Note: the PDK is modified. The flow below ran on IHP SG13G2 with a modified .lib file, in which the cells' delays, pin capacitances and power were randomly rescaled. The results are therefore not those of the original IHP SG13G2. The other PDK files (.lef, .gds, wire RC) are unchanged.

### src/rtl/sprite_addr_gen.sv
// Sprite ROM address generator and 2-stage pixel pipeline for a VGA overlay.
// Optional macro SPRITE_TRANSPARENCY_EN: rom_data==3'b000 shows the background.
module sprite_addr_gen #(
    parameter int SPR_W  = 82,
    parameter int SPR_H  = 123,
    parameter int ADDR_W = 14,
    parameter int H_ACT  = 640,
    parameter int V_ACT  = 480
) (
    input  logic              vga_clk,
    input  logic              reset,
    input  logic [9:0]        hcount,
    input  logic [9:0]        vcount,
    input  logic [9:0]        pos_x,
    input  logic [9:0]        pos_y,
    input  logic [2:0]        rom_data,
    input  logic [2:0]        bg_rgb,
    output logic [ADDR_W-1:0] rom_addr,
    output logic [2:0]        rgb_out,
    output logic              sprite_hit,
    output logic              frame_start,
    output logic [1:0]        fsm_state
);

    typedef enum logic [1:0] {S_IDLE, S_ABOVE, S_ROWS, S_BELOW} state_t;

    localparam logic [10:0]       H_L    = 11'(H_ACT);
    localparam logic [10:0]       V_L    = 11'(V_ACT);
    localparam logic [10:0]       W_L    = 11'(SPR_W);
    localparam logic [10:0]       H_L2   = 11'(SPR_H);
    localparam logic [ADDR_W-1:0] STEP   = ADDR_W'(SPR_W);

    state_t              state;
    logic [9:0]          pos_x_q;
    logic [9:0]          pos_y_q;
    logic [ADDR_W-1:0]   row_base;
    logic                hit_d1;
    logic [2:0]          bg_rgb_d1;

    // In the frame_start cycle the incoming position is already in effect,
    // so pixel (0,0) of a sprite at the origin is drawn.
    logic                fs;
    logic [9:0]          x_eff;
    logic [9:0]          y_eff;
    logic [10:0]         x_end;
    logic [10:0]         y_end;
    logic                pos_ok;
    logic                in_rect;
    logic                rows_now;
    logic                draw;
    logic                row_end;
    logic                last_row;
    logic [ADDR_W-1:0]   base_eff;
    logic [9:0]          col_off;

    assign fs          = (hcount == 10'd0) && (vcount == 10'd0);
    assign frame_start = fs & ~reset;
    assign x_eff       = fs ? pos_x : pos_x_q;
    assign y_eff       = fs ? pos_y : pos_y_q;
    assign x_end       = {1'b0, x_eff} + W_L;
    assign y_end       = {1'b0, y_eff} + H_L2;
    assign pos_ok      = ({1'b0, x_eff} < H_L) && ({1'b0, y_eff} < V_L);

    assign in_rect = (hcount >= x_eff) && ({1'b0, hcount} < x_end) &&
                     (vcount >= y_eff) && ({1'b0, vcount} < y_end) &&
                     ({1'b0, hcount} < H_L) && ({1'b0, vcount} < V_L);

    assign rows_now = fs ? (y_eff == 10'd0)
                         : ((state == S_ROWS) ||
                            ((state == S_ABOVE) && (hcount == 10'd0) && (vcount == pos_y_q)));

    assign draw     = in_rect && rows_now && pos_ok;
    assign row_end  = ({1'b0, hcount} == (H_L - 11'd1));
    assign last_row = ({1'b0, vcount} == (y_end - 11'd1)) || ({1'b0, vcount} >= (V_L - 11'd1));
    assign base_eff = fs ? '0 : row_base;
    assign col_off  = hcount - x_eff;
    assign fsm_state = state;

    always_ff @(posedge vga_clk) begin
        if (reset) begin
            state      <= S_IDLE;
            rom_addr   <= '0;
            row_base   <= '0;
            pos_x_q    <= '0;
            pos_y_q    <= '0;
            hit_d1     <= 1'b0;
            bg_rgb_d1  <= 3'b000;
            rgb_out    <= 3'b000;
            sprite_hit <= 1'b0;
        end else begin
            bg_rgb_d1 <= bg_rgb;
            hit_d1    <= draw;
            if (draw)
                rom_addr <= base_eff + ADDR_W'(col_off);

`ifdef SPRITE_TRANSPARENCY_EN
            if (hit_d1 && (rom_data != 3'b000)) begin
                rgb_out    <= rom_data;
                sprite_hit <= 1'b1;
            end else begin
                rgb_out    <= bg_rgb_d1;
                sprite_hit <= 1'b0;
            end
`else
            rgb_out    <= hit_d1 ? rom_data : bg_rgb_d1;
            sprite_hit <= hit_d1;
`endif

            if (fs) begin
                pos_x_q  <= pos_x;
                pos_y_q  <= pos_y;
                row_base <= '0;
                if (!pos_ok)
                    state <= S_BELOW;
                else if (pos_y == 10'd0)
                    state <= S_ROWS;
                else
                    state <= S_ABOVE;
            end else begin
                case (state)
                    S_ABOVE: begin
                        if ((hcount == 10'd0) && (vcount == pos_y_q))
                            state <= S_ROWS;
                    end
                    S_ROWS: begin
                        // Row base advances once per line, so clipped columns never shift it.
                        if ({1'b0, vcount} >= V_L) begin
                            state <= S_BELOW;
                        end else if (row_end) begin
                            row_base <= row_base + STEP;
                            if (last_row)
                                state <= S_BELOW;
                        end
                    end
                    default: ;
                endcase
            end
        end
    end

endmodule

### config.mk
export PLATFORM = ihp-sg13g2
export DESIGN_NAME = sprite_addr_gen
export DESIGN_NICKNAME = d
export VERILOG_FILES = /design/src/rtl/sprite_addr_gen.sv
export SDC_FILE = /design/constraint.sdc
export NUM_CORES = 1
export LEC_CHECK = 0
export BUFFER_PORTS_ARGS = -buffer_cell sg13g2_buf_2
export CORE_MARGIN = 24
export CORE_UTILIZATION = 35
export CTS_BUF_LIST = sg13g2_buf_4 sg13g2_buf_8 sg13g2_buf_16
export CTS_CLUSTER_DIAMETER = 50
export DETAILED_ROUTE_END_ITERATION = 10
export HOLD_SLACK_MARGIN = 0.1
export LIB_FILES = /design/modified/sg13g2_stdcell_typ_1p20V_25C.lib
export PLACE_DENSITY = 0.52
export SLEW_MARGIN = 20
export SYNTH_ARGS = -nofsm -noshare
export SYNTH_HDL_FRONTEND = slang
export SYNTH_SLANG_ARGS = --single-unit
### constraint.sdc
create_clock -name vga_clk -period 4.2 [get_ports vga_clk]
set_clock_uncertainty 0.15 [all_clocks]
set_input_delay 0.84 -clock vga_clk [delete_from_list [all_inputs] [get_ports vga_clk]]
set_output_delay 0.84 -clock vga_clk [all_outputs]
set_load 0.1 [all_outputs]
### ihp-sg13g2_excerpts/config.mk
# From ihp-sg13g2/config.mk (excerpt)
# The design's config.mk overrides what is set with ?=.
export DONT_USE_CELLS += \
sg13g2_lgcp_1 \
sg13g2_sighold \
sg13g2_slgcp_1 \
sg13g2_dfrbp_2
export CORE_MARGIN ?= 17.5
export PLACE_DENSITY ?= 0.65
export MIN_ROUTING_LAYER    ?= Metal2
export MAX_ROUTING_LAYER    ?= Metal5
### ihp-sg13g2_excerpts/tech.lef
# From ihp-sg13g2/lef/sg13g2_tech.lef (excerpt)
LAYER Metal1
  TYPE ROUTING ;
  DIRECTION HORIZONTAL ;
  PITCH 0.42 ;
  WIDTH 0.16 ;
END Metal1
LAYER Metal2
  TYPE ROUTING ;
  DIRECTION VERTICAL ;
  PITCH 0.48 ;
  WIDTH 0.20 ;
END Metal2
LAYER Metal3
  TYPE ROUTING ;
  DIRECTION HORIZONTAL ;
  PITCH 0.42 ;
  WIDTH 0.20 ;
END Metal3
LAYER Metal4
  TYPE ROUTING ;
  DIRECTION VERTICAL ;
  PITCH 0.48 ;
  WIDTH 0.20 ;
END Metal4
LAYER Metal5
  TYPE ROUTING ;
  DIRECTION HORIZONTAL ;
  PITCH 0.42 ;
  WIDTH 0.20 ;
END Metal5
# From ihp-sg13g2/lef/sg13g2_stdcell.lef (excerpt)
SITE CoreSite
  CLASS CORE ;
  SIZE 0.48 BY 3.78 ;
END CoreSite
### ihp-sg13g2_excerpts/setRC.tcl
# From ihp-sg13g2/setRC.tcl (excerpt)
# Resistance in kohm and capacitance in pF, per um of wire. Final timing uses extracted values instead.
set_layer_rc -layer Metal2 -resistance 2.53519E-03 -capacitance 1.69121E-04
set_layer_rc -layer Metal3 -resistance 1.54329E-03 -capacitance 1.82832E-04
set_layer_rc -layer Metal4 -resistance 6.31424E-04 -capacitance 1.66454E-04
set_layer_rc -layer Metal5 -resistance 6.84051E-04 -capacitance 8.57431E-05
set_wire_rc -signal -resistance 2.07259E-03 -capacitance 1.73072E-04
set_wire_rc -clock -resistance 2.48603E-03 -capacitance 1.44812E-04
### ihp-sg13g2_excerpts/modified/cells.lib
/* modified .lib: these are not the original PDK's values */
/* Excerpt of the modified library that the flow read. It holds, for a selection of cell families,
   the type with the most instances after synthesis of the first run. It also covers part of the
   worst setup path after synthesis of the first run. Some of that path's arcs have their delay
   table, with only the index points near the path's slews and loads. Further tables are examples,
   with their first few index points only. Other cells, attributes and tables are omitted. */
/* /design/modified/sg13g2_stdcell_typ_1p20V_25C.lib (modified) */
library (sg13g2_stdcell_typ_1p20V_25C) {
  delay_model : table_lookup;
  capacitive_load_unit (1,pf);
  leakage_power_unit : "1pW";
  time_unit : "1ns";
  voltage_unit : "1V";
  nom_voltage : 1.2;
  power_lut_template (POWER_7x7ds1) {
    variable_1 : input_transition_time;
    variable_2 : total_output_net_capacitance;
  }
  lu_table_template (TIMING_DELAY_7x7ds1) {
    variable_1 : input_net_transition;
    variable_2 : total_output_net_capacitance;
  }
  power_lut_template (passive_POWER_7x1ds1) {
    variable_1 : input_transition_time;
  }
  cell (sg13g2_a21oi_1) {
    area : 9.072;
    cell_leakage_power : 243.836;
    pin (Y) {
      direction : "output";
      function : "!((A1*A2)+B1)";
      max_capacitance : 0.3;
      timing () {
        related_pin : "A2";
        timing_sense : negative_unate;
        timing_type : combinational;
        cell_fall (TIMING_DELAY_7x7ds1) {
          index_1 ("0.0186, 0.0966");
          index_2 ("0.001, 0.0234");
          values ( \
            "0.0494108, 0.156215", \
            "0.0819535, 0.198409" \
          );
        }
      }
    }
    pin (A1) {
      direction : "input";
      capacitance : 0.00235086;
    }
    pin (A2) {
      direction : "input";
      capacitance : 0.0023786;
    }
    pin (B1) {
      direction : "input";
      capacitance : 0.00224507;
    }
  }
  cell (sg13g2_and2_1) {
    area : 9.072;
    cell_leakage_power : 339.897;
    pin (X) {
      direction : "output";
      function : "(A*B)";
      max_capacitance : 0.3;
    }
    pin (A) {
      direction : "input";
      capacitance : 0.00254256;
    }
    pin (B) {
      direction : "input";
      capacitance : 0.00253612;
    }
  }
  cell (sg13g2_and4_1) {
    area : 14.5152;
    pin (X) {
      direction : "output";
      function : "(A*B*C*D)";
      max_capacitance : 0.3;
      timing () {
        related_pin : "D";
        timing_sense : positive_unate;
        timing_type : combinational;
        cell_rise (TIMING_DELAY_7x7ds1) {
          index_1 ("0.0186, 0.0966, 0.174");
          index_2 ("0.001, 0.0234, 0.039");
          values ( \
            "0.17319, 0.275919, 0.332372", \
            "0.207848, 0.311052, 0.367348", \
            "0.233302, 0.337803, 0.394086" \
          );
        }
      }
    }
    pin (A) {
      direction : "input";
      capacitance : 0.00236977;
    }
    pin (B) {
      direction : "input";
      capacitance : 0.00249579;
    }
    pin (C) {
      direction : "input";
      capacitance : 0.00249119;
    }
    pin (D) {
      direction : "input";
      capacitance : 0.00249915;
    }
  }
  cell (sg13g2_buf_1) {
    area : 7.2576;
    cell_leakage_power : 161.063;
    pin (X) {
      direction : "output";
      function : "A";
      max_capacitance : 0.3;
    }
    pin (A) {
      direction : "input";
      capacitance : 0.00264817;
    }
  }
  cell (sg13g2_buf_8) {
    area : 23.5872;
    pin (X) {
      direction : "output";
      function : "A";
      max_capacitance : 2.4;
      timing () {
        related_pin : "A";
        timing_sense : positive_unate;
        timing_type : combinational;
        cell_rise (TIMING_DELAY_7x7ds1) {
          index_1 ("0.0186, 0.0966, 0.174, 0.3294");
          index_2 ("0.001, 0.1872, 0.312");
          values ( \
            "0.0648097, 0.149305, 0.20019", \
            "0.108667, 0.194526, 0.245239", \
            "0.1372, 0.225337, 0.275941", \
            "0.178459, 0.271773, 0.321967" \
          );
        }
      }
    }
    pin (A) {
      direction : "input";
      capacitance : 0.010022;
    }
  }
  cell (sg13g2_dfrbpq_1) {
    area : 48.9888;
    cell_leakage_power : 592.199;
    pin (Q) {
      direction : "output";
      function : "IQ";
      max_capacitance : 0.3;
      timing () {
        related_pin : "CLK";
        timing_sense : non_unate;
        timing_type : rising_edge;
        cell_rise (TIMING_DELAY_7x7ds1) {
          index_1 ("0.0186, 0.0966, 0.174");
          index_2 ("0.001, 0.0234");
          values ( \
            "0.106292, 0.150658", \
            "0.13184, 0.176597", \
            "0.149295, 0.19397" \
          );
        }
      }
    }
    pin (CLK) {
      direction : "input";
      capacitance : 0.0025758;
      internal_power () {
        rise_power (passive_POWER_7x1ds1) {
          index_1 ("0.0186, 0.0966");
          values ( \
            "0.0118201, 0.0114067" \
          );
        }
      }
    }
    pin (D) {
      direction : "input";
      capacitance : 0.00132025;
    }
    pin (RESET_B) {
      direction : "input";
      capacitance : 0.00473059;
    }
    ff (IQ,IQN) {
      clear : "RESET_B'";
      clocked_on : "CLK";
      next_state : "D";
    }
  }
  cell (sg13g2_inv_1) {
    area : 5.4432;
    cell_leakage_power : 134.827;
    pin (Y) {
      direction : "output";
      function : "!(A)";
      max_capacitance : 0.3;
      timing () {
        related_pin : "A";
        timing_sense : negative_unate;
        timing_type : combinational;
        cell_rise (TIMING_DELAY_7x7ds1) {
          index_1 ("0.0186, 0.0966");
          index_2 ("0.001, 0.0234, 0.039");
          values ( \
            "0.0205647, 0.0848969, 0.128137", \
            "0.0398334, 0.127379, 0.172342" \
          );
        }
      }
    }
    pin (A) {
      direction : "input";
      capacitance : 0.00237998;
    }
  }
  cell (sg13g2_mux2_1) {
    area : 18.144;
    cell_leakage_power : 603.531;
    pin (X) {
      direction : "output";
      function : "(!S*A0)+(S*A1)";
      max_capacitance : 0.3;
      timing () {
        related_pin : "A0";
        timing_sense : positive_unate;
        timing_type : combinational;
        cell_rise (TIMING_DELAY_7x7ds1) {
          index_1 ("0.0186, 0.0966, 0.174");
          index_2 ("0.001, 0.0234");
          values ( \
            "0.0925374, 0.175255", \
            "0.134134, 0.217242", \
            "0.162441, 0.246594" \
          );
        }
      }
    }
    pin (A0) {
      direction : "input";
      capacitance : 0.00330885;
    }
    pin (A1) {
      direction : "input";
      capacitance : 0.00343269;
    }
    pin (S) {
      direction : "input";
      capacitance : 0.00600987;
    }
  }
  cell (sg13g2_nand2_1) {
    area : 7.2576;
    cell_leakage_power : 96.6823;
    pin (Y) {
      direction : "output";
      function : "!(A*B)";
      max_capacitance : 0.3;
    }
    pin (A) {
      direction : "input";
      capacitance : 0.00314566;
    }
    pin (B) {
      direction : "input";
      capacitance : 0.00324615;
    }
  }
  cell (sg13g2_nand4_1) {
    area : 10.8864;
    pin (Y) {
      direction : "output";
      function : "!(A*B*C*D)";
      max_capacitance : 0.3;
      timing () {
        related_pin : "D";
        timing_sense : negative_unate;
        timing_type : combinational;
        cell_fall (TIMING_DELAY_7x7ds1) {
          index_1 ("0.0186, 0.0966, 0.174");
          index_2 ("0.001, 0.0234");
          values ( \
            "0.098718, 0.310459", \
            "0.129465, 0.345082", \
            "0.150535, 0.372989" \
          );
        }
      }
    }
    pin (A) {
      direction : "input";
      capacitance : 0.00312942;
    }
    pin (B) {
      direction : "input";
      capacitance : 0.00328127;
    }
    pin (C) {
      direction : "input";
      capacitance : 0.00330169;
    }
    pin (D) {
      direction : "input";
      capacitance : 0.00326928;
    }
  }
  cell (sg13g2_nor2_1) {
    area : 7.2576;
    cell_leakage_power : 199.846;
    pin (Y) {
      direction : "output";
      function : "!(A+B)";
      max_capacitance : 0.3;
      internal_power () {
        related_pin : "B";
        rise_power (POWER_7x7ds1) {
          index_1 ("0.0186, 0.0966");
          index_2 ("0.001, 0.0234, 0.039");
          values ( \
            "0.00384318, 0.00456201, 0.00456633", \
            "0.00369966, 0.00412622, 0.00418733" \
          );
        }
      }
    }
    pin (A) {
      direction : "input";
      capacitance : 0.00243254;
    }
    pin (B) {
      direction : "input";
      capacitance : 0.00233525;
    }
  }
  cell (sg13g2_nor4_2) {
    area : 21.7728;
    pin (Y) {
      direction : "output";
      function : "!(A+B+C+D)";
      max_capacitance : 0.6;
      timing () {
        related_pin : "A";
        timing_sense : negative_unate;
        timing_type : combinational;
        cell_rise (TIMING_DELAY_7x7ds1) {
          index_1 ("0.0186, 0.0966, 0.174");
          index_2 ("0.001, 0.0468");
          values ( \
            "0.0745067, 0.258696", \
            "0.0915622, 0.27612", \
            "0.10272, 0.289208" \
          );
        }
      }
    }
    pin (A) {
      direction : "input";
      capacitance : 0.0046071;
    }
    pin (B) {
      direction : "input";
      capacitance : 0.00457373;
    }
    pin (C) {
      direction : "input";
      capacitance : 0.00453765;
    }
    pin (D) {
      direction : "input";
      capacitance : 0.00442718;
    }
  }
  cell (sg13g2_o21ai_1) {
    area : 9.072;
    cell_leakage_power : 150.702;
    pin (Y) {
      direction : "output";
      function : "!((A1+A2)*B1)";
      max_capacitance : 0.3;
      timing () {
        related_pin : "A2";
        timing_sense : negative_unate;
        timing_type : combinational;
        cell_rise (TIMING_DELAY_7x7ds1) {
          index_1 ("0.0186, 0.0966, 0.174");
          index_2 ("0.001, 0.0234");
          values ( \
            "0.0450325, 0.1666", \
            "0.067681, 0.194034", \
            "0.0835773, 0.220832" \
          );
        }
      }
    }
    pin (A1) {
      direction : "input";
      capacitance : 0.00343898;
    }
    pin (A2) {
      direction : "input";
      capacitance : 0.00340741;
    }
    pin (B1) {
      direction : "input";
      capacitance : 0.00327382;
    }
  }
  cell (sg13g2_or2_1) {
    area : 9.072;
    cell_leakage_power : 168.896;
    pin (X) {
      direction : "output";
      function : "(A+B)";
      max_capacitance : 0.3;
      timing () {
        related_pin : "A";
        timing_sense : positive_unate;
        timing_type : combinational;
        cell_rise (TIMING_DELAY_7x7ds1) {
          index_1 ("0.0186, 0.0966");
          index_2 ("0.001, 0.0234, 0.039");
          values ( \
            "0.0501664, 0.108883, 0.147539", \
            "0.0832421, 0.142425, 0.181127" \
          );
        }
      }
    }
    pin (A) {
      direction : "input";
      capacitance : 0.00190094;
    }
    pin (B) {
      direction : "input";
      capacitance : 0.00176878;
    }
  }
  cell (sg13g2_tiehi) {
    area : 7.2576;
    cell_leakage_power : 83.0345;
    pin (L_HI) {
      direction : "output";
      function : "1";
    }
  }
  cell (sg13g2_xnor2_1) {
    area : 14.5152;
    cell_leakage_power : 467.441;
    pin (Y) {
      direction : "output";
      function : "!(A^B)";
      max_capacitance : 0.3;
      timing () {
        related_pin : "A";
        timing_sense : non_unate;
        timing_type : combinational;
        cell_rise (TIMING_DELAY_7x7ds1) {
          index_1 ("0.0186, 0.0966, 0.174");
          index_2 ("0.001, 0.0234");
          values ( \
            "0.0391652, 0.134219", \
            "0.0589952, 0.15738", \
            "0.071314, 0.177384" \
          );
        }
      }
      internal_power () {
        related_pin : "B";
        rise_power (POWER_7x7ds1) {
          index_1 ("0.0186, 0.0966");
          index_2 ("0.001, 0.0234, 0.039");
          values ( \
            "0.0147957, 0.0147342, 0.0143985", \
            "0.0141685, 0.0144617, 0.0143905" \
          );
        }
      }
    }
    pin (A) {
      direction : "input";
      capacitance : 0.0047223;
    }
    pin (B) {
      direction : "input";
      capacitance : 0.00427418;
    }
  }
}
(results with the modified .lib)
# Word-level counts from Yosys, hierarchy flattened
# Cells that the tools add are included.
[word_totals] wordCells=71 input_bits=48 register_bits=58 out_inout_bits=21
[classes] n_mux=13 bitwise=3 magnitude_cmp=10 eq_ne=8 reduce_logical=22 add_sub_neg=6
[op_table] cell="$logic_not 10->1" n=4
[op_table] cell="$add 10x7->11 const B" n=2
[op_table] cell="$lt 10x11->1" n=2
[op_table] cell="$ge 10x10->1" n=2
[op_table] cell="$ge 10x9->1 const B" n=2
[op_table] cell="$lt 10x10->1 const B" n=2
[op_table] cell="$lt 10x9->1 const B" n=2
[op_table] cell="$mux 10" n=2
[op_table] cell="$add 14x10->14" n=1
[op_table] cell="$add 14x7->14 const B" n=1
[op_table] cell="$mux 14" n=1
[op_table] cell="$mux 2" n=7
[op_table] cell="$logic_and 1x1->1" n=12
[op_table] cell="$eq 10x11->1" n=1
[op_table] cell="$sub 11x1->11 const B" n=1
[op_table] cell="$eq 10x10->1" n=1
[op_table] cell="$eq 10x10->1 const B" n=1
[op_table] cell="$sub 10x10->10" n=1
[op_table] cell="$ne 4x3->1 const B" n=2
[op_table] cell="$pmux 2 s2" n=1
[op_table] cell="$reduce_and 4->1" n=1
[op_table] cell="$mux 3" n=1
[op_table] cell="$ne 3x2->1 const B" n=1
[op_table] cell="$reduce_and 3->1" n=1
[op_table] cell="other kinds (8)" n=10

# Logic depth before layout (Yosys ltp)
# Gate-level depths: netlist of the first run.
[logic_depth] depth_word=12 ltp_mapped=21 depth_no_buf=14

# Worst setup path before layout of the first run
# Ideal clock, no wire load.
[synth_timing] kind="in2reg" from="input vcount[7]" to="register rom_addr[11]" setup_time_ns=0.085 stages=20 t_required_ns=3.965 slack_ns=0.717 path_buffers=6 arrival_time_ns=3.248 path_cell_list="buf_4 -> nor4_2 -> and4_1 -> buf_8 -> a21o_1 -> nand4_1 -> a221oi_1 -> buf_2 -> a21o_2 -> a221oi_1 -> buf_2 -> nand3_1 -> a21oi_1 -> nor4_2 -> buf_8 -> nor2b_2 -> buf_8 -> nand4_1 -> o21ai_1 -> nand3b_1"
[synth_between] elab_chain_cells=12 elab_cells_between_ends=29 classes_between="add/sub: 4; order compare: 7; eq/ne: 1; mux: 4; reduce/logical: 13"
[synth_rtl] element="start: declaration" line_no="13" rtl="input logic [9:0] vcount,"
[synth_rtl] element="$logic_not 10->1" line_no="56" rtl="assign fs = (hcount == 10'd0) && (vcount == 10'd0);"
[synth_rtl] element="$logic_and 1x1->1" line_no="56"
[synth_rtl] element="$mux 10"
[synth_rtl] element="$add 10x7->11" line_no="60" rtl="assign x_end = {1'b0, x_eff} + W_L;"
[synth_rtl] element="$lt 10x11->1" line_no="64" rtl="assign in_rect = (hcount >= x_eff) && ({1'b0, hcount} < x_end) &&"
[synth_rtl] element="$logic_and 1x1->1 (2 in series)" line_no="64"
[synth_rtl] element="$logic_and 1x1->1 (2 in series)" line_no="65" rtl="(vcount >= y_eff) && ({1'b0, vcount} < y_end) &&"
[synth_rtl] element="$logic_and 1x1->1" line_no="66" rtl="({1'b0, hcount} < H_L) && ({1'b0, vcount} < V_L);"
[synth_rtl] element="$logic_and 1x1->1 (2 in series)" line_no="72" rtl="assign draw = in_rect && rows_now && pos_ok;"
[synth_rtl] element="end signal: assignment" line_no="94" rtl="rom_addr <= base_eff + ADDR_W'(col_off);"
[synth_rtl] element="end: declaration" line_no="18" rtl="output logic [ADDR_W-1:0] rom_addr,"
# Parallel ways exist; a longest one is shown, timed or not.
# A chain may end at the register's enable or synchronous reset.

# Final worst setup path of the first run
[layout_timing] from="input vcount[6]" to="register rom_addr[10]"
# The elaborated chain is that of the path after synthesis.

# Cells and area after synthesis of the first run, for the excerpt's cell types
[synth_cell_usage] cell_type="nor2_1" n=84 total_area_um2=609.6
[synth_cell_usage] cell_type="nand2_1" n=75 total_area_um2=544.3
[synth_cell_usage] cell_type="a21oi_1" n=58 total_area_um2=526.2
[synth_cell_usage] cell_type="dfrbpq_1" n=57 total_area_um2=2792.4
[synth_cell_usage] cell_type="o21ai_1" n=54 total_area_um2=489.9
[synth_cell_usage] cell_type="xnor2_1" n=46 total_area_um2=667.7
[synth_cell_usage] cell_type="and2_1" n=41 total_area_um2=372.0
[synth_cell_usage] cell_type="inv_1" n=38 total_area_um2=206.8
[synth_cell_usage] cell_type="buf_1" n=32 total_area_um2=232.2
[synth_cell_usage] cell_type="nand4_1" n=28 total_area_um2=304.8
[synth_cell_usage] cell_type="mux2_1" n=10 total_area_um2=181.4
[synth_cell_usage] cell_type="or2_1" n=8 total_area_um2=72.6
[synth_cell_usage] cell_type="and4_1" n=6 total_area_um2=87.1
[synth_cell_usage] cell_type="buf_8" n=5 total_area_um2=117.9
[synth_cell_usage] cell_type="nor4_2" n=4 total_area_um2=87.1
[synth_cell_usage] cell_type="tiehi" n=1 total_area_um2=7.3
[synth_cell_usage] cell_type="types not in the excerpt (18)" n=255 total_area_um2=2777.3
[synth_cell_usage] cell_type="total" n=802 total_area_um2=10076.6

# Cell delays on the worst setup path before layout of the first run
# Ideal clock, no wire load.
[synth_path_start] kind="in2reg" port_arrival_ns=0.8400
[synth_path_arcs] cell_type="buf_4" arc="A to X" edge_in_out="fall to fall" input_slew_ns=0.0000 load_pF=0.0253 arc_delay_ns=0.0815 t_out_ns=0.9215
[synth_path_arcs] cell_type="nor4_2" arc="A to Y" edge_in_out="fall to rise" input_slew_ns=0.0388 load_pF=0.0060 arc_delay_ns=0.0989 t_out_ns=1.0204
[synth_path_arcs] cell_type="and4_1" arc="D to X" edge_in_out="rise to rise" input_slew_ns=0.0769 load_pF=0.0102 arc_delay_ns=0.2414 t_out_ns=1.2618
[synth_path_arcs] cell_type="buf_8" arc="A to X" edge_in_out="rise to rise" input_slew_ns=0.0826 load_pF=0.0303 arc_delay_ns=0.1143 t_out_ns=1.3761
[synth_path_arcs] cell_type="a21o_1" arc="A2 to X" edge_in_out="rise to rise" input_slew_ns=0.0363 load_pF=0.0083 arc_delay_ns=0.1302 t_out_ns=1.5063
[synth_path_arcs] cell_type="nand4_1" arc="B to Y" edge_in_out="rise to fall" input_slew_ns=0.0556 load_pF=0.0130 arc_delay_ns=0.2150 t_out_ns=1.7213
[synth_path_arcs] cell_type="a221oi_1" arc="A1 to Y" edge_in_out="fall to rise" input_slew_ns=0.2135 load_pF=0.0031 arc_delay_ns=0.2054 t_out_ns=1.9267
[synth_path_arcs] cell_type="buf_2" arc="A to X" edge_in_out="rise to rise" input_slew_ns=0.1236 load_pF=0.0163 arc_delay_ns=0.1460 t_out_ns=2.0727
[synth_path_arcs] cell_type="a21o_2" arc="A1 to X" edge_in_out="rise to rise" input_slew_ns=0.0560 load_pF=0.0072 arc_delay_ns=0.1298 t_out_ns=2.2025
[synth_path_arcs] cell_type="a221oi_1" arc="A2 to Y" edge_in_out="rise to fall" input_slew_ns=0.0385 load_pF=0.0030 arc_delay_ns=0.0822 t_out_ns=2.2847
[synth_path_arcs] cell_type="buf_2" arc="A to X" edge_in_out="fall to fall" input_slew_ns=0.0753 load_pF=0.0126 arc_delay_ns=0.1198 t_out_ns=2.4045
[synth_path_arcs] cell_type="nand3_1" arc="B to Y" edge_in_out="fall to rise" input_slew_ns=0.0397 load_pF=0.0024 arc_delay_ns=0.0491 t_out_ns=2.4536
[synth_path_arcs] cell_type="a21oi_1" arc="A2 to Y" edge_in_out="rise to fall" input_slew_ns=0.0508 load_pF=0.0047 arc_delay_ns=0.0809 t_out_ns=2.5346
[synth_path_arcs] cell_type="nor4_2" arc="A to Y" edge_in_out="fall to rise" input_slew_ns=0.0595 load_pF=0.0102 arc_delay_ns=0.1204 t_out_ns=2.6550
[synth_path_arcs] cell_type="buf_8" arc="A to X" edge_in_out="rise to rise" input_slew_ns=0.1033 load_pF=0.0154 arc_delay_ns=0.1178 t_out_ns=2.7728
[synth_path_arcs] cell_type="nor2b_2" arc="B_N to Y" edge_in_out="rise to rise" input_slew_ns=0.0294 load_pF=0.0136 arc_delay_ns=0.0811 t_out_ns=2.8540
[synth_path_arcs] cell_type="buf_8" arc="A to X" edge_in_out="rise to rise" input_slew_ns=0.0600 load_pF=0.0339 arc_delay_ns=0.1031 t_out_ns=2.9571
[synth_path_arcs] cell_type="nand4_1" arc="D to Y" edge_in_out="rise to fall" input_slew_ns=0.0371 load_pF=0.0032 arc_delay_ns=0.1271 t_out_ns=3.0842
[synth_path_arcs] cell_type="o21ai_1" arc="A2 to Y" edge_in_out="fall to rise" input_slew_ns=0.1071 load_pF=0.0025 arc_delay_ns=0.0781 t_out_ns=3.1623
[synth_path_arcs] cell_type="nand3b_1" arc="A_N to Y" edge_in_out="rise to rise" input_slew_ns=0.0572 load_pF=0.0013 arc_delay_ns=0.0861 t_out_ns=3.2484
[synth_path_end] arrival_time_ns=3.2484 t_required_ns=3.9651 slack_ns=0.7167

(results with the modified .lib)
==> results_dict.tcl, run 1 <==
set metrics [dict create \
    outcome "finished, violations left" \
    violations "fanout limit" \
    crit_arrival_ns 3.81 \
    min_from "rom_addr[5]" \
    cpMaxStageDelayCell "and4_1" \
    rsz0062_at_grt "false" \
    crit_fanout 8 \
    crit_buf_inv 2 \
    cts_max_level 4 \
    cpMostUsedCell "a21oi_1" \
    cts_tree "done" \
    grt_overflow_total 0 \
    drt-total-wl_mm 25.2 \
    yosys.area_share.simple_pct 36.0 \
    fp.dieArea_sq_um 47400 \
    fillers 1848 \
    hold_end "rom_addr[5]" \
    start_util_pct 35.8 \
    seq_area_frac_synth_pct 27.7 \
    clockBufferDepth 2 \
    ir_drop_mv 4.17 \
    clock-root-buffer "buf_8" \
    drv_slew 0 \
    post-cts-setup-buffers 0 \
    grt_pass1_wl_mm 38.8 \
    syn2layout_area_growth_pct 19.7 \
    dieWidth_um 218 \
    critPathTopFamily "compound AO/OA/AOI/OAI gates" \
    final_cells 972 \
    fin_crit_ns 3.66 \
    worstPathRequired_ns 4.35 \
    worst_pin_slew_ns 0.434 \
    fp.coreArea_sq_um 28200 \
    synthesis.area_sq_um 10100 \
    synth_warnings 1 \
    slowest_delay_ns 0.32 \
    nets 1015 \
    rr_worst_depth 15 \
    drt_pass1_iterations 4 \
    setup_violations 0 \
    syn_area_per_cell_sq_um 12.6 \
    synth_comb_area_leader "simple AND/OR/NAND/NOR gates" \
    hold_viol 0 \
    clkTransAtPathRegs_ns 0.03 \
    min_path_type "reg2reg" \
    maxCapViolations 0 \
    path_class "in2reg" \
    max_slew_margin_pct 82.7 \
    drive_gt1_share_pct 10.2 \
    drt_iter0_drc 369 \
    place_inst 931 \
    switchingPower_mw 0.305 \
    r2r_slack_ns 1.46 \
    wl_per_cell_um 25.9 \
    nWellTaps 0 \
    cp-end-kind "flip-flop" \
    p_int_mw 1.61 \
    port_buffers 68 \
    combPwrFrac_pct 7.0 \
    clock_sinks 57 \
    synthXorXnorAreaFrac_pct 8.50 \
    numCtsBuffers 17 \
    grt_usage_pct 7.07 \
    period_share_pct 87.2 \
    clockPowerShare_pct 51.7 \
    rows 44 \
    gp_congestion 0.505 \
    first_global_vias 5940 \
    synthMuxAreaShare_pct 1.80 \
    clock_latency_ns 0.39 \
    p_leak_nw 1540 \
    drc 0 \
    powerDensity_nw_per_um2 158 \
    synthCells 802 \
    synth_compound_area_share_pct 17.6 \
    timing.fmax_mhz 273 \
    reg2reg_to "rom_addr[10]" \
    io_pins 69 \
    hold_depth 2 \
    p_seq_share_pct 41.4 \
    r2r-start "pos_x_q[0]" \
    grt_max_degree 17 \
    diodes 0 \
    ys_types 34 \
    fp.dieH_um 218 \
    antenna_found_initial 0 \
    drtAntennaViolNets 0 \
    via_count 5998 \
    startpoint_type "input pin" \
    netSwitchingFraction_pct 15.9 \
    dpl.hpwl_mm 20.5 \
    timing.setup.tns_ns 0 \
    avgViaCountPerCell 6.17 \
    drv_fanout 1 \
    crit_chain "buf_2, nor4_1, and2_1, buf_1, a21o_1, a21oi_1, o21ai_1, a21oi_1, o21ai_1, nand4_1, a221oi_1, a21o_1, and4_1, nand2b_1, and4_1, a21oi_1" \
    ys_ff_latch 57 \
]
layer usage:
metal   GRT usage [%]  routed length (um)  vias up
Metal5              0                   0        -
Metal4              0                 904        0
Metal3           10.9               10900      151
Metal2           18.2               13500     2751
Metal1              -                   -     3096
cell type report:
type                            count  area (sq um)  area share [%]
Clock buffer                       17           749            6.21
Clock inverter                      7          38.1           0.316
Inverter                           38           207            1.71
Multi-Input combinational cell    643          6440            53.4
Sequential cell                    57          2790            23.1
Tie cell                           57           414            3.43
Timing Repair Buffer              153          1420            11.8
Yosys cell counts:
master / n / area share [%]
buf_1: 32 / 2.3
dfrbpq_1: 57 / 28
nor3_1: 26 / 2.3
buf_2: 18 / 1.6
mux2_1: 10 / 1.8
a21o_1: 22 / 2.8
o21ai_1: 54 / 4.9
nor2b_1: 17 / 1.5
or3_1: 4 / 0.50
buf_8: 5 / 1.2
nand3b_1: 8 / 1.0
nand2b_1: 27 / 2.4
and4_1: 6 / 0.86
a21o_2: 1 / 0.14
nand2_1: 75 / 5.4
buf_4: 8 / 1.2
or2_1: 8 / 0.72
tiehi: 1 / 0.072
and3_1: 12 / 1.5
or4_1: 1 / 0.14
inv_1: 38 / 2.1
nand2_2: 1 / 0.11
xor2_1: 13 / 1.9
a21oi_1: 58 / 5.2
a22oi_1: 15 / 1.6
nor2_1: 84 / 6.1
nand3_1: 46 / 4.1
a221oi_1: 21 / 3.0
and2_1: 41 / 3.7
nor4_2: 4 / 0.86
xnor2_1: 46 / 6.6
nand4_1: 28 / 3.0
nor2b_2: 1 / 0.13
nor4_1: 14 / 1.5
worst reg2reg max path, stage delays in order, from the launching register on:
cell	delay, ns
dfrbpq_1	0.14
nand2b_1	0.12
o21ai_1	0.14
xnor2_1	0.08
mux2_1	0.14
a21oi_1	0.19
buf_1	0.19
o21ai_1	0.06
o21ai_1	0.11
nand4_1	0.18
a221oi_1	0.29
a21o_1	0.15
and4_1	0.32
nand2b_1	0.15
and4_1	0.19
a21oi_1	0.07
power by group through the flow:
stage	Clock [mW]	Sequential [mW]	Combinational, mW
floorplan	0	0.808	0.0772
CTS	1.00	0.791	0.133
global placement	0	0.800	0.131
global route	1.03	0.791	0.145
detailed placement	0	0.800	0.130
finish	0.987	0.791	0.133
state kept, by name (all words and copies together), names as in the netlist:
signal      count
rom_addr       14
row_base       13
pos_x_q        10
pos_y_q        10
bg_rgb_d1       3
rgb_out         3
fsm_state       2
hit_d1          1
sprite_hit      1
metrics by stage:
stage	utilization [%]	worst slack [ns]	hold WS [ns]	area [sq um]	total power, mW
5_1_grt	42.8	0.246	0.115	12100	1.96
3_5_place_dp	39.0	0.158	0.0424	11000	0.930
3_3_place_gp	39.0	0.165	0.0429	11000	0.931
4_1_cts	42.8	0.558	0.103	12100	1.93
6_report	42.8	0.537	0.0959	12100	1.91
2_1_floorplan	-	0.717	0.0496	10500	0.885
logic make-up after synthesis:
family,count (synthesis)
compound gates,171
flops,57
buf+inv,101
mux,10
other cells,1
xor+xnor,59
simple gates,403
worst max path at each step:
stage                        end  startpoint  slack [ns]  cells after the start
global placement     rom_addr[5]   hcount[5]        0.17                     19
CTS                  rom_addr[5]   hcount[5]        0.56                     19
finish              rom_addr[10]   vcount[6]        0.54                     16
global route         rom_addr[5]   hcount[5]        0.25                     19
detailed placement   rom_addr[5]   hcount[5]        0.16                     19
floorplan           rom_addr[11]   vcount[7]        0.72                     20
cell usage in the layout, fill, tap and decap left out, types with 17 or more instances in the layout:
cell type and n:
inv_1 45, dlygate4sd3_1 17, o21ai_1 54, nand3_1 46, nor3_1 26, a21o_1 22, buf_1 61, buf_2 73
tiehi 57, xnor2_1 46, nand2b_1 27, nor2b_1 17, a221oi_1 21, nand2_1 75, dfrbpq_1 57, a21oi_1 58
nor2_1 84, and2_1 41, nand4_1 28
timing repair:
action,in CTS,in global routing
hold buffers,17,0
endpoints found under the hold margin,17,0
gates resized for setup,0,0
Note: power is estimated with default switching activity, not from simulation.
==> run 2, diff against run 1 <==
--- a/config.mk
+++ b/config.mk
@@ -6,14 +6,16 @@
 export NUM_CORES = 1
 export LEC_CHECK = 0
 export BUFFER_PORTS_ARGS = -buffer_cell sg13g2_buf_2
+export CELL_PAD_IN_SITES_DETAIL_PLACEMENT = 0
+export CELL_PAD_IN_SITES_GLOBAL_PLACEMENT = 1
 export CORE_MARGIN = 24
 export CORE_UTILIZATION = 35
 export CTS_BUF_LIST = sg13g2_buf_4 sg13g2_buf_8 sg13g2_buf_16
-export CTS_CLUSTER_DIAMETER = 50
+export CTS_CLUSTER_DIAMETER = 60
 export DETAILED_ROUTE_END_ITERATION = 10
 export HOLD_SLACK_MARGIN = 0.1
 export LIB_FILES = /design/modified/sg13g2_stdcell_typ_1p20V_25C.lib
-export PLACE_DENSITY = 0.52
+export PLACE_DENSITY = 0.65
 export SLEW_MARGIN = 20
 export SYNTH_ARGS = -nofsm -noshare
 export SYNTH_HDL_FRONTEND = slang
==> constraint.sdc (replaced) <==
create_clock -name vga_clk -period 3.9 [get_ports vga_clk]
set_clock_uncertainty 0.15 [all_clocks]
set_input_delay 0.78 -clock vga_clk [delete_from_list [all_inputs] [get_ports vga_clk]]
set_output_delay 0.78 -clock vga_clk [all_outputs]
set_load 0.1 [all_outputs]
(results with the modified .lib)
==> results_dict.tcl, run 2 (synthesized netlist as in run 1, its figures left out) <==
set metrics [dict create \
    drt-total-wl_mm 27.1 \
    io_pins 69 \
    r2r_slack_ns 1.26 \
    reg2reg_to "rom_addr[12]" \
    wl_metal3_mm 11.4 \
    crit_arrival_ns 3.76 \
    setup_violations 0 \
    worst_pin_slew_ns 0.341 \
    start_util_pct 35.8 \
    placed_cell_area_sq_um 11100 \
    cts_tree "done" \
    cp-end-kind "flip-flop" \
    hold_end "rom_addr[3]" \
    worstPathRequired_ns 4.05 \
    drv_fanout 1 \
    max_slew_margin_pct 86.4 \
    grt_overflow_total 0 \
    rows 44 \
    rr_worst_depth 14 \
    nWellTaps 0 \
    timing.fmax_mhz 277 \
    post-cts-setup-buffers 0 \
    p_seq_share_pct 41.2 \
    final_common_cell "nor2_1" \
    p_int_mw 1.73 \
    dpl.hpwl_mm 22.3 \
    startpoint_type "input pin" \
    hold_viol 0 \
    largest_register "rom_addr" \
    rsz0062_at_grt "false" \
    drtAntennaViolNets 0 \
    largest_reg_flops 14 \
    antenna_found_initial 0 \
    min_path_type "reg2reg" \
    p_leak_nw 1540 \
    cts_max_level 4 \
    via_count 6250 \
    fp.coreArea_sq_um 28200 \
    clockPowerShare_pct 51.7 \
    fillers 1859 \
    fin_area_sq_um 12100 \
    outcome "finished, violations left" \
    powerDensity_nw_per_um2 171 \
    numCtsBuffers 17 \
    timing.setup.tns_ns 0 \
    hold_depth 2 \
    combPwrFrac_pct 7.1 \
    clock_sinks 57 \
    clkTransAtPathRegs_ns 0.03 \
    wl_per_cell_um 27.7 \
    drive_gt1_share_pct 10.6 \
    path_class "in2reg" \
    grt_usage_pct 7.57 \
    fp.dieH_um 218 \
    r2r-start "pos_x_q[0]" \
    syn2layout_area_growth_pct 20.1 \
    crit_fanout 8 \
    fp.dieArea_sq_um 47400 \
    clock-root-buffer "buf_8" \
    finalWorstSetupSlack_ns 0.285 \
    min_from "rom_addr[3]" \
    first_global_vias 6021 \
    violations "fanout limit" \
    topRoutingLayerUsed "Metal5" \
    drv_slew 0 \
    port_buffers 68 \
    clockBufferDepth 2 \
    period_share_pct 92.7 \
    maxCapViolations 0 \
    ir_drop_mv 3.35 \
    grt_pass1_wl_mm 41.0 \
    grt_max_degree 17 \
    dieWidth_um 218 \
    switchingPower_mw 0.336 \
    nets 1023 \
    pre_cts_slack_ns -0.0554 \
    drc 0 \
    drt_pass1_iterations 5 \
    wl_metal2_mm 14.3 \
    drt_iter0_drc 358 \
    diodes 0 \
    fin_crit_ns 3.62 \
    avgViaCountPerCell 6.38 \
    layout_common_cells "84 x nor2_1, 77 x buf_2, 75 x nand2_1" \
    reg_top3 "rom_addr x14, row_base x13" \
    netSwitchingFraction_pct 16.2 \
    clock_latency_ns 0.38 \
    gp_congestion 0.518 \
    dr_wl_metal4_mm 1.45 \
]
-- run 2: cell count changes in the layout (fill, tap and decap cells not counted) --
cell	change
buf_4	+1
buf_2	+4
buf_1	+7
dlygate4sd3_1	-4
-- run 2: cell type report --
cell class	instances	area (sq um)	area share (%)
Timing Repair Buffer	161	1460	12.0
Sequential cell	57	2790	23.1
Multi-Input combinational cell	643	6440	53.2
Inverter	38	207	1.71
Clock buffer	17	749	6.19
Tie cell	57	414	3.42
Clock inverter	7	38.1	0.315
-- run 2: critical path, stage by stage --
cell,delay [ns]
buf_2,0.12
nor4_2,0.15
and4_1,0.30
buf_2,0.19
buf_1,0.20
nand4_1,0.22
and3_1,0.19
xnor2_1,0.12
o21ai_1,0.06
o21ai_1,0.09
nand4_1,0.15
a221oi_1,0.27
a21o_1,0.14
and4_1,0.32
buf_1,0.17
nand4_1,0.18
nand4_1,0.09
-- run 2: routing by layer --
metal / GRT usage [%] / up-vias
Metal5: 0 / -
Metal4: 0.212 / 2
Metal3: 11.4 / 233
Metal2: 19.6 / 2896
Metal1: - / 3119
-- run 2: what timing repair did --
item                                   in CTS  in global routing
gates resized for setup                     0                  0
endpoints found under the hold margin      13                  0
hold buffers                               13                  0
-- run 2: power by group through the flow --
stage	sequential (mW)	combinational (mW)	clock, mW
finish	0.853	0.147	1.07
global route	0.852	0.160	1.11
floorplan	0.870	0.0831	0
global placement	0.862	0.144	0
detailed placement	0.862	0.144	0
CTS	0.852	0.147	1.08
-- run 2: worst max-delay path by stage --
stage              start           end  slack (ns)  cells after the start
2_1_floorplan  vcount[7]  rom_addr[11]        0.48                     20
3_3_place_gp   hcount[9]  rom_addr[13]      -0.003                     17
3_5_place_dp   hcount[9]  rom_addr[12]       -0.06                     17
4_1_cts        hcount[9]  rom_addr[12]        0.34                     17
5_1_grt        hcount[9]  rom_addr[12]         0.1                     17
6_report       hcount[9]  rom_addr[12]        0.28                     17
-- run 2: metrics by stage --
step           hold WS, ns  utilization (%)  total power, mW  cells
2_1_floorplan       0.0496                -            0.954    858
3_3_place_gp        0.0424             39.4             1.01    943
3_5_place_dp        0.0486             39.4             1.01    943
4_1_cts              0.101             42.9             2.08    980
5_1_grt              0.112             42.9             2.12    980
6_report            0.0978             42.9             2.07    980
==> run 3, diff against run 2 <==
==> constraint.sdc (replaced) <==
create_clock -name vga_clk -period 3.9 [get_ports vga_clk]
set_clock_uncertainty 0.15 [all_clocks]
set_input_delay 0.78 -clock vga_clk [delete_from_list [all_inputs] [get_ports vga_clk]]
set_output_delay 0.78 -clock vga_clk [all_outputs]
set_load 0.005 [all_outputs]
(results with the modified .lib)
==> results_dict.tcl, run 3 (synthesized netlist as in run 1, its figures left out) <==
set metrics [dict create \
    outcome "finished, violations left" \
    violations "fanout limit" \
    cp-end-kind "flip-flop" \
    slowest_delay_ns 0.33 \
    fp.coreArea_sq_um 28200 \
    drt_pass1_iterations 4 \
    worst_pin_slew_ns 0.355 \
    ir_drop_mv 4.98 \
    grt_max_degree 17 \
    fin_crit_ns 3.64 \
    dpl.hpwl_mm 22.3 \
    fp.dieH_um 218 \
    drtAntennaViolNets 0 \
    path_class "in2reg" \
    nets 1023 \
    crit_arrival_ns 3.79 \
    maxCapViolations 0 \
    total_power_mw 2.06 \
    final_cells 980 \
    powerDensity_nw_per_um2 170 \
    syn2layout_area_growth_pct 20.1 \
    clockBufferDepth 2 \
    ctsResizeCount 0 \
    drive_gt1_share_pct 10.6 \
    wl_metal2_mm 14.5 \
    avgViaCountPerCell 6.28 \
    hold_viol 0 \
    reg2reg_to "rom_addr[13]" \
    clock_latency_ns 0.38 \
    start_util_pct 35.8 \
    clock_sinks 57 \
    r2r_slack_ns 1.27 \
    r2r-start "pos_x_q[0]" \
    largest_register "rom_addr" \
    clkTransAtPathRegs_ns 0.03 \
    cts_tree "done" \
    cts_max_level 4 \
    crit_chain "buf_2, nor4_2, and4_1, buf_2, buf_1, nand4_1, and3_1, xnor2_1, o21ai_1, o21ai_1, nand4_1, a221oi_1, a21o_1, and4_1, nand3b_1, nand4_1, a21o_1" \
    max_slew_margin_pct 85.9 \
    rows 44 \
    setup_violations 0 \
    cpMostUsedCell "nand4_1" \
    rr_worst_depth 15 \
    io_pins 69 \
    wl_metal3_mm 11.2 \
    min_path_type "reg2reg" \
    hold_end "row_base[13]" \
    via_count 6151 \
    timing.fmax_mhz 275 \
    cpMaxStageDelayCell "and4_1" \
    final_common_cell "nor2_1" \
    post-cts-setup-buffers 0 \
    worstPathRequired_ns 4.05 \
    numCtsBuffers 17 \
    gp_congestion 0.517 \
    grt_overflow_total 0 \
    drv_fanout 1 \
    place_inst 943 \
    hold_depth 2 \
    first_global_vias 6043 \
    fp.dieArea_sq_um 47400 \
    port_buffers 68 \
    drv_slew 0 \
    grt_usage_pct 7.61 \
    critPathTopFamily "simple AND/OR/NAND/NOR gates" \
    wl_per_cell_um 27.6 \
    period_share_pct 93.3 \
    min_from "row_base[13]" \
    layout_common_cells "84 x nor2_1, 77 x buf_2, 75 x nand2_1" \
    antenna_found_initial 0 \
    startpoint_type "input pin" \
    crit_fanout 8 \
    largest_reg_flops 14 \
    dr_wl_metal4_mm 1.32 \
    reg_top3 "rom_addr x14, row_base x13" \
    drt-total-wl_mm 27.0 \
    diodes 0 \
    p_leak_nw 1540 \
    dieWidth_um 218 \
    rsz0062_at_grt "false" \
    drt_iter0_drc 393 \
    clock-root-buffer "buf_8" \
    nWellTaps 0 \
    drc 0 \
    grt_pass1_wl_mm 41.2 \
    crit_buf_inv 3 \
]
run 3: what timing repair did:
action | CTS | global route
hold buffers | 13 | 0
setup endpoints to repair | 0 | 0
endpoints found under the hold margin | 13 | 0
run 3: layer usage:
layer / vias to the layer above / share of wire [%] / track usage [%]
Metal5: - / 0 / 0
Metal3: 217 / 42 / 11.4
Metal1: 3113 / - / -
Metal2: 2821 / 54 / 19.6
Metal4: 0 / 4.9 / 0.267
run 3: where the power goes:
| part | internal (mW) | switching, mW | total [mW] |
|---|---|---|---|
| registers | 0.850 | 0.00195 | 0.852 |
| logic | 0.0672 | 0.0697 | 0.137 |
| clock network | 0.812 | 0.258 | 1.07 |
| total | 1.73 | 0.330 | 2.06 |
run 3: cell type report:
cell class / instances / area (sq um)
clock buffers: 17 / 749
clock inverters: 7 / 38.1
fillers: 1833 / 16100
inverters: 38 / 207
multi-input cells: 643 / 6440
flip-flops and latches: 57 / 2790
tie cells: 57 / 414
repair buffers: 161 / 1460
run 3: how the worst max path moves through the flow:
| stage | startpoint | end | slack, ns | cells after the start |
|---|---|---|---|---|
| after global routing | hcount[9] | rom_addr[13] | 0.09 | 17 |
| after global placement | hcount[9] | rom_addr[13] | -0.003 | 17 |
| after floorplan | vcount[7] | rom_addr[13] | 0.48 | 21 |
| after CTS | hcount[9] | rom_addr[13] | 0.33 | 17 |
| after detailed placement | hcount[9] | rom_addr[13] | -0.06 | 17 |
| final | vcount[8] | rom_addr[13] | 0.26 | 17 |
run 3: worst reg2reg max path, stage delays in order (launching register included):
cell and delay, ns:
dfrbpq_1 0.14, nand2b_1 0.12, o21ai_1 0.13, xnor2_1 0.07, mux2_1 0.14, a21oi_1 0.14, buf_1 0.18, o21ai_1 0.06
o21ai_1 0.09, nand4_1 0.14, a221oi_1 0.28, a21o_1 0.15, and4_1 0.33, nand3b_1 0.15, nand4_1 0.13, a21o_1 0.14
run 3: per-stage QoR:
step,util [%],worst slack [ns],TNS (ns),hold WS (ns),instance area (sq um)
6_report,42.9,0.260,0,0.0985,12100
4_1_cts,42.9,0.334,0,0.102,12100
3_5_place_dp,39.4,-0.0585,-0.122,0.0481,11100
5_1_grt,42.9,0.0895,0,0.113,12100
3_3_place_gp,39.4,-0.00254,-0.00254,0.0424,11100
2_1_floorplan,-,0.479,0,0.0389,10500
